===== src/rtl/burst_acc_pkg.sv =====
// Width, state encoding and saturation limits shared by the burst accumulator files.
package burst_acc_pkg;

  localparam int W = 5;

  typedef enum logic [1:0] {
    IDLE,
    ACC,
    DONE
  } state_t;

  localparam logic [W-1:0] SAT_POS = 5'b01111;
  localparam logic [W-1:0] SAT_NEG = 5'b10000;

endpackage


===== src/rtl/burst_accumulator_if.sv =====
// Operand-in / result-out valid-ready bundle; slave is the accumulator, master the neighbour.
interface burst_accumulator_if;
  import burst_acc_pkg::*;

  logic         in_valid;
  logic         in_ready;
  logic [W-1:0] in_data;
  logic         in_op;
  logic         out_valid;
  logic         out_ready;
  logic [W-1:0] out_sum;
  logic         out_ov;

  modport master (
    output in_valid, in_data, in_op, out_ready,
    input  in_ready, out_valid, out_sum, out_ov
  );

  modport slave (
    input  in_valid, in_data, in_op, out_ready,
    output in_ready, out_valid, out_sum, out_ov
  );

endinterface


===== src/rtl/burst_accumulator_adder.sv =====
// W-bit two's-complement ripple add/subtract (addsub=1 gives a-b); purely combinational.
// Latency: none; no handshake, so no backpressure.
module ripple_adder
  import burst_acc_pkg::*;
(
  input  logic [W-1:0] a_i,
  input  logic [W-1:0] b_i,
  input  logic         addsub_i,
  output logic [W-1:0] s_o,
  output logic         cout_o
);

  logic [W-1:0] b_eff;

  assign b_eff = b_i ^ {W{addsub_i}};

  always_comb begin : p_chain
    logic c;
    c   = addsub_i;
    s_o = '0;
    for (int i = 0; i < W; i++) begin
      s_o[i] = a_i[i] ^ b_eff[i] ^ c;
      c      = (a_i[i] & b_eff[i]) | (c & (a_i[i] ^ b_eff[i]));
    end
    cout_o = c;
  end

endmodule


===== src/rtl/burst_accumulator.sv =====
// Folds LEN signed add/sub operands into a 5-bit sum with sticky overflow; result valid the cycle after the LEN-th accept.
// in_ready drops while the result waits for out_ready; BURST_ACC_SAT_EN selects saturating instead of wrapping steps.
module burst_accumulator
  import burst_acc_pkg::*;
#(
  parameter int LEN = 4
)
(
  input  logic                clk,
  input  logic                rst,
  burst_accumulator_if.slave  bus
);

  localparam logic [3:0] LEN_C = 4'(LEN);

  state_t       state_q, state_d;
  logic [W-1:0] acc_q, acc_d;
  logic         ov_q, ov_d;
  logic [3:0]   cnt_q, cnt_d;

  logic [W-1:0] add_a;
  logic [W-1:0] add_s;
  logic [W-1:0] step_val;
  logic         add_cout_unused;
  logic         eff_sign;
  logic         ovf_step;
  logic         accept;
  logic [3:0]   cnt_inc;

  assign add_a = (state_q == IDLE) ? '0 : acc_q;

  ripple_adder u_adder (
    .a_i      (add_a),
    .b_i      (bus.in_data),
    .addsub_i (bus.in_op),
    .s_o      (add_s),
    .cout_o   (add_cout_unused)
  );

  // Sign-based overflow also catches 0 - (-16), which the adder carry flag misreports.
  assign eff_sign = bus.in_data[W-1] ^ bus.in_op;
  assign ovf_step = (add_a[W-1] == eff_sign) && (add_s[W-1] != add_a[W-1]);

`ifdef BURST_ACC_SAT_EN
  assign step_val = ovf_step ? (add_a[W-1] ? SAT_NEG : SAT_POS) : add_s;
`else
  assign step_val = add_s;
`endif

  assign cnt_inc = cnt_q + 4'd1;
  assign accept  = bus.in_valid && bus.in_ready;

  assign bus.in_ready  = (state_q != DONE);
  assign bus.out_valid = (state_q == DONE);
  assign bus.out_sum   = acc_q;
  assign bus.out_ov    = ov_q;

  always_comb begin
    state_d = state_q;
    acc_d   = acc_q;
    ov_d    = ov_q;
    cnt_d   = cnt_q;
    case (state_q)
      IDLE: begin
        if (accept) begin
          acc_d   = step_val;
          ov_d    = ovf_step;
          cnt_d   = 4'd1;
          state_d = (LEN_C == 4'd1) ? DONE : ACC;
        end
      end
      ACC: begin
        if (accept) begin
          acc_d = step_val;
          ov_d  = ov_q | ovf_step;
          cnt_d = cnt_inc;
          if (cnt_inc == LEN_C) begin
            state_d = DONE;
          end
        end
      end
      DONE: begin
        if (bus.out_ready) begin
          state_d = IDLE;
          acc_d   = '0;
          ov_d    = 1'b0;
          cnt_d   = '0;
        end
      end
      default: begin
        state_d = IDLE;
        acc_d   = '0;
        ov_d    = 1'b0;
        cnt_d   = '0;
      end
    endcase
  end

  always_ff @(posedge clk or posedge rst) begin
    if (rst) begin
      state_q <= IDLE;
      acc_q   <= '0;
      ov_q    <= 1'b0;
      cnt_q   <= '0;
    end else begin
      state_q <= state_d;
      acc_q   <= acc_d;
      ov_q    <= ov_d;
      cnt_q   <= cnt_d;
    end
  end

endmodule


===== src/flat_wrapper.sv =====
// flat-port wrapper written by rule: the top's interface ports become plain ports
module burst_accumulator_flat import burst_acc_pkg::*;
#(
  parameter int LEN = 4
)
  (clk, rst, bus_in_valid, bus_in_data, bus_in_op, bus_out_ready, bus_in_ready, bus_out_valid, bus_out_sum, bus_out_ov);
  burst_accumulator_if bus_i ();
  input  logic clk;
  input  logic rst;
  input wire logic [$bits(bus_i.in_valid)-1:0] bus_in_valid;
  input wire logic [$bits(bus_i.in_data)-1:0] bus_in_data;
  input wire logic [$bits(bus_i.in_op)-1:0] bus_in_op;
  input wire logic [$bits(bus_i.out_ready)-1:0] bus_out_ready;
  output wire logic [$bits(bus_i.in_ready)-1:0] bus_in_ready;
  output wire logic [$bits(bus_i.out_valid)-1:0] bus_out_valid;
  output wire logic [$bits(bus_i.out_sum)-1:0] bus_out_sum;
  output wire logic [$bits(bus_i.out_ov)-1:0] bus_out_ov;
  assign bus_i.in_valid = bus_in_valid;
  assign bus_i.in_data = bus_in_data;
  assign bus_i.in_op = bus_in_op;
  assign bus_i.out_ready = bus_out_ready;
  assign bus_in_ready = bus_i.in_ready;
  assign bus_out_valid = bus_i.out_valid;
  assign bus_out_sum = bus_i.out_sum;
  assign bus_out_ov = bus_i.out_ov;
  burst_accumulator #(.LEN(LEN)) u_core (.clk(clk), .rst(rst), .bus(bus_i));
endmodule

===== config.mk =====
export PLATFORM = ihp-sg13g2
export DESIGN_NAME = burst_accumulator_flat
export DESIGN_NICKNAME = d
export VERILOG_FILES = /design/src/rtl/burst_acc_pkg.sv /design/src/rtl/burst_accumulator_if.sv /design/src/rtl/burst_accumulator_adder.sv /design/src/rtl/burst_accumulator.sv /design/src/flat_wrapper.sv
export SDC_FILE = /design/constraint.sdc
export NUM_CORES = 1
export LEC_CHECK = 0
export ABC_AREA = 1
export BUFFER_PORTS_ARGS = -buffer_cell sg13g2_buf_2
export CELL_PAD_IN_SITES_DETAIL_PLACEMENT = 2
export CELL_PAD_IN_SITES_GLOBAL_PLACEMENT = 2
export CORE_ASPECT_RATIO = 0.9
export CORE_MARGIN = 20
export CORE_UTILIZATION = 34
export CTS_CLUSTER_DIAMETER = 100
export CTS_CLUSTER_SIZE = 5
export DETAILED_ROUTE_END_ITERATION = 6
export PLACE_DENSITY_LB_ADDON = 0.15
export SETUP_SLACK_MARGIN = 0.2
export SLEW_MARGIN = 20
export SYNTH_ARGS = -nofsm -noshare
export SYNTH_HDL_FRONTEND = slang
export SYNTH_SLANG_ARGS = --single-unit

===== constraint.sdc =====
create_clock -name clk -period 1.2 [get_ports clk]
set_input_delay 0.12 -clock clk [delete_from_list [all_inputs] [get_ports clk]]
set_output_delay 0.12 -clock clk [all_outputs]
set_load 0.005 [all_outputs]

# Yosys cells after proc, flatten, opt, wreduce, memory -nomap -nowiden
# Index checks and enable logic that the tools add are counted.
# op_classes
addsub,1
n_eq_ne,11
muxes,17
bitwise,25
n_reduce_logical,7
# ops
op,count
5-bit two-way mux,3
4-bit two-way mux,3
4-bit one-hot mux with 3 select lines,1
1-bit XOR,11
5-bit one-hot mux with 2 select lines,1
1-bit bitwise AND,8
2-bit two-way mux,4
"2-bit by 1-bit inequality test with 1-bit output, second input constant",4
2-bit one-hot mux with 3 select lines,1
1-bit bitwise OR,5
5-bit XOR,1
"4-bit by 1-bit adder with 4-bit output, second input constant",1
"4-bit by 3-bit == test with 1-bit output, second input constant",1
"2-bit inequality test, second input constant",2
4-bit AND reduction,1
1-bit two-way mux,3
1-bit one-hot mux with 3 select lines,1
3-bit AND reduction,1
"2-bit by 1-bit == test with 1-bit output, second input constant",1
"2-bit == test, second input constant",1
1-bit logical AND,2
2-bit zero test,1
2-bit AND reduction,1
2-bit OR reduction,1
2 further kinds,2
# word_totals
register_bits,12
input_bits,10
out_inout_bits,8
word_cells,65

# Longest topological paths before layout
# Gate-level depths: netlist of the first run.
# logic_depth
depth_word,17
ltp_mapped,15
mapped_depth_nobuf,15

# Modules after synthesis
# From an unflattened synthesis of the first run, not the netlist that was laid out.
# unflattened
hier_cells,117
area_unflattened_um2,1489.6
# modules_own_cells
module,n_inst,cells_per_inst,area_each_um2,seq_area_each_um2
burst_accumulator,1,84,1155.7,587.9
ripple_adder,1,33,333.8,0.0

# Worst setup path before layout of the first run
# No wires, ideal clock.
# synth_timing
path_type,register to register
startpoint,register u_core.state_q[1]
endpoint,"register u_core.ov_q, in the netlist u_core.bus.out_ov"
setup_ns,0.116
arrival_ns,0.934
t_required_ns,1.084
setup_slack_ns,0.149
path_stages_with_launch,16
path_buffers,0
synth_period_minus_slack_ns,1.051
cell_sequence,dfrbpq_1 nor2_2 inv_2 nand2_2 nand2_2 nand2_2 nand2_2 nand2_2 nand2_2 nand2_2 nand2_2 nand2_2 nand2_1 nand3_1 nand2_1 nand2_1
# synth_via
elab_chain_cells,17
elab_cells_between_ends,35
classes_between,eq/ne: 8; mux: 4; bitwise: 19; reduce/logical: 4
# synth_rtl
item,line,source
from (decl),burst_accumulator.sv:16,"state_t state_q, state_d;"
from (signal assigned),burst_accumulator.sv:106,state_q <= state_d;
2-bit zero test,"burst_accumulator.sv:30, burst_accumulator.sv:63",
5-bit two-way mux,burst_accumulator.sv:30,assign add_a = (state_q == IDLE) ? '0 : acc_q;
1-bit XOR,burst_accumulator_adder.sv:23,c = (a_i[i] & b_eff[i]) | (c & (a_i[i] ^ b_eff[i]));
1-bit bitwise AND,burst_accumulator_adder.sv:23,
1-bit bitwise OR,burst_accumulator_adder.sv:23,
1-bit bitwise AND,burst_accumulator_adder.sv:23,
1-bit bitwise OR,burst_accumulator_adder.sv:23,
1-bit bitwise AND,burst_accumulator_adder.sv:23,
1-bit bitwise OR,burst_accumulator_adder.sv:23,
1-bit bitwise AND,burst_accumulator_adder.sv:23,
1-bit bitwise OR,burst_accumulator_adder.sv:23,
1-bit XOR,burst_accumulator_adder.sv:22,s_o[i] = a_i[i] ^ b_eff[i] ^ c;
1-bit inequality test,burst_accumulator.sv:42,assign ovf_step = (add_a[W-1] == eff_sign) && (add_s[W-1] != add_a[W-1]);
1-bit logical AND,burst_accumulator.sv:42,
1-bit bitwise OR,burst_accumulator.sv:75,ov_d = ov_q | ovf_step;
1-bit two-way mux,burst_accumulator.sv:73,if (accept) begin
1-bit one-hot mux with 3 select lines,burst_accumulator.sv:63,case (state_q)
to (signal assigned),burst_accumulator.sv:108,ov_q <= ov_d;
to (decl),burst_accumulator.sv:18,"logic ov_q, ov_d;"
# Parallel ways exist; a longest one is shown, timed or not. The select of a mux whose other input is x is not followed.
# A chain may end at the register's enable or synchronous reset.

# Worst setup path in the final report of the first run
# layout_timing
startpoint,register u_core.state_q[0]
endpoint,"register u_core.ov_q, in the netlist u_core.bus.out_ov"
# The elaborated chain is that of the path after synthesis.

==> results of run 1 <==
-- per-layer routing --
metal   vias to the layer above  share of wire (%)  global-route usage, %  wire (µm)
Metal3                        2                 43                  7.697       1673
Metal5                        -                  0                      0          0
Metal4                        0               0.13                      0          5
Metal1                      432                  -                      -          -
Metal2                      372                 56                  12.81       2180
-- registers in the layout (all words and copies together), names as in the netlist --
register	cells
u_core.bus.out_ov	1
u_core.bus.out_sum	5
u_core.cnt_q	4
u_core.state_q	2
-- stage by stage --
stage / hold slack, ns / instances / power [µW]
floorplan: 0.2810 / 104 / 1394
global placement: 0.2898 / 125 / 1642
detailed placement: 0.3027 / 125 / 1685
CTS: 0.1935 / 150 / 1968
global route: 0.1981 / 154 / 2174
finish: 0.1902 / 154 / 2019
-- kinds of logic after synthesis --
group / count (synthesis) / share of synthesized area [%]
flip-flops: 12 / 40.45
buffers and inverters: 15 / 7.865
XOR/XNOR: 8 / 7.990
AND/OR/NAND/NOR: 53 / 33.33
AO/OA/AOI/OAI: 16 / 10.36
-- what timing repair did --
| action | 4_1_cts | 5_1_grt |
|---|---|---|
| setup buffers | 21 | 4 |
| setup endpoints to repair | 12 | 12 |
| resized for setup | 4 | 1 |
| pin swaps | 8 | 5 |
-- critical path, cell delays in order (launching register included) --
cell and delay, ns:
dfrbpq_2 0.21, nor2_2 0.16, inv_2 0.06, nand2_2 0.04, nand2_2 0.06, nand2_2 0.05, nand2_2 0.06, nand2_2 0.04
nand2_2 0.06, nand2_2 0.05, nand2_2 0.07, nand3_1 0.06, nand3_1 0.09, nand2_1 0.05, nand2_1 0.06
-- synthesized netlist by cell type (all sizes together) --
cell type  count
inv           14
o21ai         13
xnor2          7
nand2         24
and2           2
a21oi          3
buf            1
nor2          14
dfrbpq        12
nand2b         6
nor3           2
xor2           1
nand3          2
nor2b          3
-- cell type report --
class                           count  area [µm²]  share of cell area, %
Clock buffer                        4       34.47                  1.846
Timing Repair Buffer               47       382.8                  20.51
Inverter                           14       92.53                  4.956
Multi-Input combinational cell     77       765.7                  41.01
Sequential cell                    12       591.5                  31.68
-- layout by cell type (no fill, tap or decap) --
| cell | n |
|---|---|
| xnor2_1 | 7 |
| nor3_1 | 1 |
| nand2b_1 | 6 |
| nor2_1 | 8 |
| nand2_2 | 15 |
| o21ai_1 | 13 |
| dfrbpq_2 | 2 |
| inv_4 | 2 |
| nand3_1 | 2 |
| a21oi_1 | 2 |
| nand2_1 | 9 |
| buf_2 | 22 |
| nor2_2 | 6 |
| nor2b_2 | 1 |
| a21oi_2 | 1 |
| inv_1 | 9 |
| dfrbpq_1 | 10 |
| buf_4 | 1 |
| nor2b_1 | 2 |
| and2_1 | 2 |
| xor2_1 | 1 |
| inv_2 | 3 |
| nor3_2 | 1 |
| buf_1 | 28 |
-- power by group through the flow --
stage | Clock, µW | Sequential (µW) | Combinational (µW)
3_3_place_gp | 0 | 874 | 768
4_1_cts | 153 | 859 | 956
2_1_floorplan | 0 | 867 | 527
6_report | 151 | 859 | 1010
3_5_place_dp | 0 | 881 | 803
5_1_grt | 173 | 874 | 1130
-- how the worst max path moves through the flow --
stage	startpoint	endpoint	cells after the start
CTS	u_core.state_q[1]	u_core.bus.out_ov	14
global route	u_core.state_q[0]	u_core.bus.out_ov	15
global placement	u_core.state_q[1]	u_core.bus.out_ov	15
finish	u_core.state_q[0]	u_core.bus.out_ov	14
detailed placement	u_core.state_q[1]	u_core.bus.out_ov	15
floorplan	u_core.state_q[1]	u_core.bus.out_ov	15
==> results.md, run 1 <==
- Design area: 1867 µm²
- CORE AREA: 3892 µm²
- Num rows: 15
- Worst setup EP type: flip-flop
- Combinational share of power: 50.0%
- Antenna violations before repair: 0
- Post-route ant nets: 0
- Hold-fix buffers, CTS: 0
- TritonCTS Buffers: 3
- Leak Pwr: 0.1314 µW
- Final worst path period need: 1.202 ns
- Mapped Area: 1453 µm²
- Endpoints failing setup: 1
- Gpl congestion: 0.5229
- Pins over their fanout limit: 0
- HPWL after DPL: 2659 µm
- RSZ-0062 raised after global routing: true
- DP Worst Slack: -0.06156 ns
- Worst skew pair latency: 0.18 ns
- Die height: 102.0 µm
- Fin nets: 165
- Hold Fails Final Rpt: 0
- Post-Syn Nets: 114
- Setup crit start kind: flip-flop
- Cells after Synth: 104
- # fillers: 275
- Worst flop-to-flop path startpoint: u_core.state_q[0]
- Max Freq: 832.1 MHz
- Initial core utilization: 37.34%
- Outcome: finished with violations
- Bufs on Longest Clock Path: 2
- Gr usage total: 4.962%
- Routed WL: 3860 µm
- H-tree depth: 1
- VDD IR max: 7.636 mV
- Starting DRT DRC Count: 25
- Fin util: 47.97%
- Layout area overhead: 28.46%
- DR WL/cell: 25.06 µm
- Worst min path class: in -> reg
- Congestion Overflow GR: 0
- Clock Root Buffer: buf_2
- Setup TNS: -0.001715 ns
- Arrival @ worst endpoint: 1.28 ns
- Largest net degree at the start of global routing: 9
- I/O pins: 18
- Clk sink count: 12
- Distinct cells, synth: 20
- Hold EP: u_core.bus.out_sum[0]
- Tap cells: 0
- PortBufs: 17
- Clock slew at reported path FFs: 0.08 ns
- Hold wc startpoint: bus_in_data[0]
- Vias in the first global route: 914
- Flops & latches, synth: 12
- Req. time, crit path: 1.28 ns
- Internal Power: 1277 µW
- Reg power frac: 42.5%
- Critical R2R Capture: u_core.bus.out_ov
- Worst Tran Pin Value: 0.2493 ns
- Ys Warns: 1
- Post-synth top area share: 40.45%
- Vias after detailed routing: 806
- Area leader, netlist: dfrbpq_1
- Cell Pwr Density: 1081 nW/µm²
- Post-place instance area: 1626 µm²
- TritonCTS clock tree: built
- Post-route DRC violation count: 0
- Final clock period utilization by the worst path: 100.1%
- Horiz. Die Dim: 108.9 µm
- Register area share after synthesis: 40.45%
- Die area: 11110 µm²
- Sw Share: 36.76%
- First-pass GRT wire length: 6148 µm
- Worst reg2reg setup slack: -0.002 ns
- Clock power share: 7.5%
- ANT cells: 0
- WS Path Type: reg -> reg
- Area contributors post-synth: dfrbpq_1 40%, nand2_2 9.7%, o21ai_1 8.1%, xnor2_1 7.0%, nand2_1 5.5%
- Switching power: 742.2 µW
- Worst Skew: 0.01364 ns
- Syn Area/Cell: 13.97 µm²
- Reg2reg path depth: 14
- Max-Cap Viols: 0
- Slew Viols, Final: 0
- Failing checks: setup timing
- Slew margin rel.: 90.06%
- DR vias/cell: 5.234
- Share of layout cells above drive strength 1: 35.06%
- Worst hold stages: 4
- Crit-path max FO: 5
- TritonRoute pass-1 iters: 4
- Worst setup margin: -0.001715 ns
(Power assumes the default switching activity.)
==> run 2: changes to the inputs <==
--- a/config.mk
+++ b/config.mk
@@ -9,8 +9,6 @@
 export BUFFER_PORTS_ARGS = -buffer_cell sg13g2_buf_2
 export CELL_PAD_IN_SITES_DETAIL_PLACEMENT = 2
 export CELL_PAD_IN_SITES_GLOBAL_PLACEMENT = 2
-export CORE_ASPECT_RATIO = 0.9
-export CORE_MARGIN = 20
 export CORE_UTILIZATION = 34
 export CTS_CLUSTER_DIAMETER = 100
 export CTS_CLUSTER_SIZE = 5
==> constraint.sdc (replaced) <==
create_clock -name clk -period 1.15 [get_ports clk]
set_input_delay 0.115 -clock clk [delete_from_list [all_inputs] [get_ports clk]]
set_output_delay 0.115 -clock clk [all_outputs]
set_load 0.005 [all_outputs]
==> results.md, run 2 (synthesized netlist as in run 1, its figures left out) <==
- DR WL/cell: 27.36 µm (was 25.06 µm)
- Switching power: 881.1 µW (was 742.2 µW)
- Layout area overhead: 36.08% (was 28.46%)
- Sequential cell area: 591.5 µm² (unchanged)
- Die area: 10080 µm² (was 11110 µm²)
- Internal Power: 1435 µW (was 1277 µW)
- Die height: 100.4 µm (was 102.0 µm)
- Hold Fails Final Rpt: 0 (unchanged)
- Sw Share: 38.03% (was 36.76%)
- Endpoints failing setup: 12 (was 1)
- Congestion Overflow GR: 0 (unchanged)
- DR vias/cell: 5.472 (was 5.234)
- First-pass GRT wire length: 5990 µm (was 6148 µm)
- Gpl congestion: 0.4738 (was 0.5229)
- Max Freq: 801.1 MHz (was 832.1 MHz)
- VDD IR max: 9.351 mV (was 7.636 mV)
- Starting DRT DRC Count: 48 (was 25)
- Worst setup EP type: flip-flop (unchanged)
- Failing checks: setup timing (unchanged)
- Multi-input gate area: 771.1 µm² (was 765.7 µm²)
- Req. time, crit path: 1.20 ns (was 1.28 ns)
- ANT cells: 0 (unchanged)
- Cell Pwr Density: 1171 nW/µm² (was 1081 nW/µm²)
- Combinational share of power: 54.6% (was 50.0%)
- Design area: 1978 µm² (was 1867 µm²)
- CP dominant cell by count: nor2_2 (was nand2_2)
- Final clock period utilization by the worst path: 108.5% (was 100.1%)
- Largest net degree at the start of global routing: 9 (unchanged)
- Tap cells: 0 (unchanged)
- Max-Cap Viols: 0 (unchanged)
- Pins over their fanout limit: 0 (unchanged)
- Share of layout cells above drive strength 1: 38.04% (was 35.06%)
- WS Path Type: reg -> reg (unchanged)
- Worst min path class: in -> reg (unchanged)
- Final Non-Filler Cells: 163 (was 154)
- Clk sink count: 12 (unchanged)
- Critical Path Max Stage Delay: 0.22 ns (was 0.21 ns)
- CP cell instances: buf_1, buf_8, nor2_2, inv_2, nor2_2, a21oi_2, nand2_2, nor2_2, inv_2, nor2_2, nor2_1, nor3_1 (was nor2_2, inv_2, nand2_2, nand2_2, nand2_2, nand2_2, nand2_2, nand2_2, nand2_2, nand2_2, nand3_1, nand3_1, nand2_1, nand2_1)
- Vias after detailed routing: 892 (was 806)
- Worst Skew: 0.004277 ns (was 0.01364 ns)
- PortBufs: 17 (unchanged)
- TritonCTS Buffers: 3 (unchanged)
- Bufs on Longest Clock Path: 2 (unchanged)
- Max reg flops: 5 (unchanged)
- TritonRoute pass-1 iters: 4 (unchanged)
- Clock power share: 6.7% (was 7.5%)
- Outcome: finished with violations (unchanged)
- # fillers: 279 (was 275)
- Crit-path max FO: 5 (unchanged)
- DP Cell Count: 130 (was 125)
- Antenna violations before repair: 0 (unchanged)
- H-tree depth: 1 (unchanged)
- Reg power frac: 38.8% (was 42.5%)
- Setup crit start kind: flip-flop (unchanged)
- RSZ-0062 raised after global routing: true (unchanged)
- CORE AREA: 3919 µm² (was 3892 µm²)
- DP Worst Slack: -0.02885 ns (was -0.06156 ns)
- Worst Tran Pin Value: 0.1645 ns (was 0.2493 ns)
- Commonest non-fill, non-tap cell in the layout: buf_1 (unchanged)
- Initial core utilization: 37.08% (was 37.34%)
- Horiz. Die Dim: 100.4 µm (was 108.9 µm)
- Routed WL: 4459 µm (was 3860 µm)
- TritonCTS clock tree: built (unchanged)
- Arrival @ worst endpoint: 1.29 ns (was 1.28 ns)
- Fin nets: 175 (was 165)
- Clock slew at reported path FFs: 0.08 ns (about the same)
- Slew Viols, Final: 0 (unchanged)
- HPWL after DPL: 2599 µm (was 2659 µm)
- Clock Root Buffer: buf_2 (unchanged)
- Most frequent cells in the layout: 32 x buf_1, 25 x buf_2, 15 x nand2_2, 13 x o21ai_1, 10 x dfrbpq_1 (was 28 x buf_1, 22 x buf_2, 15 x nand2_2, 13 x o21ai_1, 10 x dfrbpq_1)
- Slowest CP cell: dfrbpq_2 (unchanged)
- Post-route DRC violation count: 0 (unchanged)
- Post-route ant nets: 0 (unchanged)
- Vias in the first global route: 902 (was 914)
- Post-place instance area: 1677 µm² (was 1626 µm²)
- I/O pins: 18 (unchanged)
- Final worst path period need: 1.248 ns (was 1.202 ns)
- Leak Pwr: 0.1269 µW (was 0.1314 µW)
- Gr usage total: 5.705% (was 4.962%)
- Num rows: 16 (was 15)
- Slew margin rel.: 93.44% (was 90.06%)
- Worst skew pair latency: 0.18 ns (about the same)
- Worst setup margin: -0.09823 ns (was -0.001715 ns)
[run 2: changes by cell type in the layout (fill, tap and decap cells not counted), sizes merged]
cell,change
buf,+9
[run 2: final timing paths]
kind | startpoint | to | slack (ns) | cells after the start
max in group asynchronous | rst | u_core.state_q[1] | 0.69 | 3
min reg2reg | u_core.bus.out_sum[0] | u_core.bus.out_sum[0] | 0.33 | 2
max reg2reg | u_core.state_q[0] | u_core.cnt_q[3] | -0.1 | 12
min | bus_in_data[0] | u_core.bus.out_sum[0] | 0.21 | 3
min in group asynchronous | rst | u_core.bus.out_sum[2] | 0.23 | 2
max | u_core.state_q[0] | u_core.cnt_q[3] | -0.1 | 12
[run 2: layout make-up]
class,instances,share of cell area (%)
Timing Repair Buffer,57,24.95
Inverter,14,4.771
Sequential cell,12,29.91
Multi-Input combinational cell,77,38.99
Clock buffer,3,1.376
[run 2: metal layers]
layer   vias to the layer above  track usage (%)  routed length (µm)
Metal1                      449                -                   -
Metal2                      429            15.78                2584
Metal3                       14            7.913                1771
Metal4                        0           0.1493                 103
Metal5                        -                0                   0
[run 2: power groups by stage]
stage / sequential, µW / combinational (µW) / clock [µW]
after floorplan: 905 / 556 / 0
after global placement: 916 / 849 / 0
after detailed placement: 925 / 877 / 0
after CTS: 888 / 1040 / 151
after global routing: 910 / 1390 / 179
final: 898 / 1260 / 155
[run 2: repair_timing]
item                                    4_1_cts  5_1_grt
resized for setup                             3        9
pin swaps                                     6        9
setup buffers                                20       10
endpoints found under the hold margin         0        0
gates cloned                                  0        0
endpoints found under the setup margin       12       12
hold buffers                                  0        0
[run 2: critical path: cells and delay by family, from the launching register on]
kind	cells	cell delay [ns]
simple gates	7	0.51
compound gates	1	0.11
flops	1	0.22
buf+inv	4	0.27
[run 2: through the flow]
step	total power, µW	util [%]	setup TNS (ns)	hold WS, ns
2_1_floorplan	1461	-	0	0.2770
3_3_place_gp	1764	42.78	0	0.2915
3_5_place_dp	1802	42.78	-0.03426	0.3053
4_1_cts	2079	47.41	-0.007608	0.2093
5_1_grt	2474	50.46	-1.635	0.2135
6_report	2316	50.46	-0.6043	0.2052
==> run 3: changes to the inputs <==
--- a/config.mk
+++ b/config.mk
@@ -7,9 +7,10 @@
 export LEC_CHECK = 0
 export ABC_AREA = 1
 export BUFFER_PORTS_ARGS = -buffer_cell sg13g2_buf_2
+export CAP_MARGIN = 20
 export CELL_PAD_IN_SITES_DETAIL_PLACEMENT = 2
 export CELL_PAD_IN_SITES_GLOBAL_PLACEMENT = 2
-export CORE_UTILIZATION = 34
+export CORE_UTILIZATION = 33
 export CTS_CLUSTER_DIAMETER = 100
 export CTS_CLUSTER_SIZE = 5
 export DETAILED_ROUTE_END_ITERATION = 6
@@ -18,4 +19,5 @@
 export SLEW_MARGIN = 20
 export SYNTH_ARGS = -nofsm -noshare
 export SYNTH_HDL_FRONTEND = slang
+export SYNTH_HIERARCHICAL = 1
 export SYNTH_SLANG_ARGS = --single-unit
==> results.md, run 3 <==
- Clock slew at reported path FFs: 0.09 ns (was 0.08 ns)
- Worst Skew: 0.008635 ns (was 0.004277 ns)
- DR WL/cell: 27.18 µm (was 27.36 µm)
- Req. time, crit path: 1.22 ns (was 1.20 ns)
- Tap cells: 0 (unchanged)
- Pins over their fanout limit: 0 (unchanged)
- Final clock period utilization by the worst path: 124.9% (was 108.5%)
- Tot Pwr: 2628 µW (was 2316 µW)
- Max-Cap Viols: 0 (unchanged)
- CORE AREA: 4257 µm² (was 3919 µm²)
- VDD IR max: 9.836 mV (was 9.351 mV)
- Final worst path period need: 1.436 ns (was 1.248 ns)
- DR top layer: Metal4 (unchanged)
- Slowest CP cell: dfrbpq_2 (unchanged)
- Worst setup margin: -0.2862 ns (was -0.09823 ns)
- DRT Metal2 WL: 3078 µm (was 2584 µm)
- Arrival @ worst endpoint: 1.51 ns (was 1.29 ns)
- Design area: 2243 µm² (was 1978 µm²)
- Syn Area/Cell: 12.88 µm² (was 13.97 µm²)
- Mapped Area: 1468 µm² (was 1453 µm²)
- Crit-path max FO: 4 (was 5)
- Clock Root Buffer: buf_2 (unchanged)
- Post-route DRC violation count: 0 (unchanged)
- Leak Pwr: 0.1332 µW (was 0.1269 µW)
- Commonest non-fill, non-tap cell in the layout: buf_1 (unchanged)
- # fillers: 294 (was 279)
- Clk sink count: 12 (unchanged)
- Worst hold stages: 3 (unchanged)
- ANT cells: 0 (unchanged)
- Worst setup EP type: flip-flop (unchanged)
- Die height: 101.7 µm (was 100.4 µm)
- Post-place instance area: 1809 µm² (was 1677 µm²)
- Worst min path class: in -> reg (unchanged)
- WS Path Type: reg -> reg (unchanged)
- H-tree depth: 1 (unchanged)
- TritonCTS clock tree: built (unchanged)
- Antenna violations before repair: 0 (unchanged)
- Reg2reg path depth: 13 (was 12)
- Initial core utilization: 34.48% (was 37.08%)
- Endpoints failing setup: 5 (was 12)
- WP depth: 13 (was 12)
- Outcome: finished with violations (unchanged)
- Share of layout cells above drive strength 1: 35.90% (was 38.04%)
- TritonCTS Buffers: 3 (unchanged)
- Max Freq: 696.3 MHz (was 801.1 MHz)
- Vias after detailed routing: 1055 (was 892)
- Worst Setup SP: u_core/state_q[1] (was u_core.state_q[0])
- Vias in the first global route: 1118 (was 902)
- Post-Syn Nets: 124 (was 114)
- Slew Viols, Final: 0 (unchanged)
- WP buf/inv: 4 (unchanged)
- Fin nets: 206 (was 175)
- Gr usage total: 7.384% (was 5.705%)
- Slew margin rel.: 92.37% (was 93.44%)
- Cell Pwr Density: 1172 nW/µm² (was 1171 nW/µm²)
- Critical Path Max Stage Delay: 0.23 ns (was 0.22 ns)
- Bufs on Longest Clock Path: 2 (unchanged)
- Gpl congestion: 0.4717 (was 0.4738)
- Metal4 routed WL: 215 µm (was 103 µm)
- Horiz. Die Dim: 101.7 µm (was 100.4 µm)
- TritonRoute pass-1 iters: 4 (unchanged)
- I/O pins: 18 (unchanged)
- Layout area overhead: 52.78% (was 36.08%)
- Num rows: 17 (was 16)
- Worst hold margin: 0.1523 ns (was 0.2052 ns)
- Cells after Synth: 114 (was 104)
- WL Metal3: 2005 µm (was 1771 µm)
- Worst flop-to-flop path startpoint: u_core/state_q[1] (was u_core.state_q[0])
- Setup crit start kind: flip-flop (unchanged)
- Routed WL: 5300 µm (was 4459 µm)
- Hold wc startpoint: bus_in_valid (was bus_in_data[0])
- DR vias/cell: 5.410 (was 5.472)
- Hold-fix buffers, CTS: 0 (unchanged)
- Most frequent cells in the layout: 44 x buf_1, 35 x buf_2, 19 x inv_1, 13 x o21ai_1, 12 x nand2_2 (was 32 x buf_1, 25 x buf_2, 15 x nand2_2, 13 x o21ai_1, 10 x dfrbpq_1)
- Post-route ant nets: 0 (unchanged)
- DP Worst Slack: -0.2107 ns (was -0.02885 ns)
- Failing checks: setup timing (unchanged)
- HPWL after DPL: 2928 µm (was 2599 µm)
- Worst skew pair latency: 0.19 ns (was 0.18 ns)
- Starting DRT DRC Count: 63 (was 48)
- Die area: 10340 µm² (was 10080 µm²)
- PortBufs: 17 (unchanged)
- Worst Tran Pin Value: 0.1912 ns (was 0.1645 ns)
- Congestion Overflow GR: 0 (unchanged)
- RSZ-0062 raised after global routing: true (unchanged)
- Ys Warns: 5 (was 1)
- Largest net degree at the start of global routing: 9 (unchanged)
- CP top delay family: compound AO/OA/AOI/OAI gates (was simple AND/OR/NAND/NOR gates)
- Hold Fails Final Rpt: 0 (unchanged)
- CP cell instances: nor2_2, nor2_2, nand2_2, o21ai_1, a21oi_2, o21ai_1, buf_1, buf_1, buf_1, buf_2, xor2_1, nand2_1, o21ai_1 (was buf_1, buf_8, nor2_2, inv_2, nor2_2, a21oi_2, nand2_2, nor2_2, inv_2, nor2_2, nor2_1, nor3_1)
- First-pass GRT wire length: 8150 µm (was 5990 µm)
- Max reg flops: 5 (unchanged)
run 3: final timing paths:
path                                    endpoint  slack, ns
max                        u_core/bus.out_sum[3]      -0.29
min                              u_core/cnt_q[2]       0.15
max reg2reg                u_core/bus.out_sum[3]      -0.29
min reg2reg                      u_core/cnt_q[1]       0.32
max in group asynchronous  u_core/bus.out_sum[1]       0.69
min in group asynchronous        u_core/cnt_q[0]       0.24
run 3: power by group:
group | switching (µW) | total (µW) | internal (µW)
clock | 110 | 172 | 62.6
sequential | 78.3 | 898 | 820
combinational | 846 | 1560 | 711
run 3: what timing repair did:
action,CTS,global route
pin swaps,17,13
setup endpoints to repair,12,14
setup buffers,33,4
endpoints found under the hold margin,0,0
resized for setup,24,9
run 3: metrics by stage:
stage	utilization, %	instances	TNS [ns]
final	52.69	195	-1.320
after global routing	52.69	195	-1.930
after CTS	51.28	191	-0.6215
after detailed placement	42.50	154	-0.3020
after global placement	42.50	154	-0.1222
after floorplan	-	114	-0.1451
run 3: cell type report:
type                    instances  area (µm²)  area share [%]
inverters                      24       143.3           6.392
clock buffers                   4       34.47           1.537
repair buffers                 78       673.1           30.02
multi-input cells              77       798.3           35.60
flip-flops and latches         12       593.3           26.46
run 3: worst min-delay path, delay by kind of cell:
kind            cells  cell delay (ns)
buf+inv             1             0.07
compound gates      1             0.05
simple gates        1             0.07
run 3: routing by layer:
metal | track usage, % | vias to the layer above
Metal3 | 9.807 | 35
Metal4 | 0.7046 | 0
Metal2 | 20.67 | 499
Metal5 | 0 | -
Metal1 | - | 521
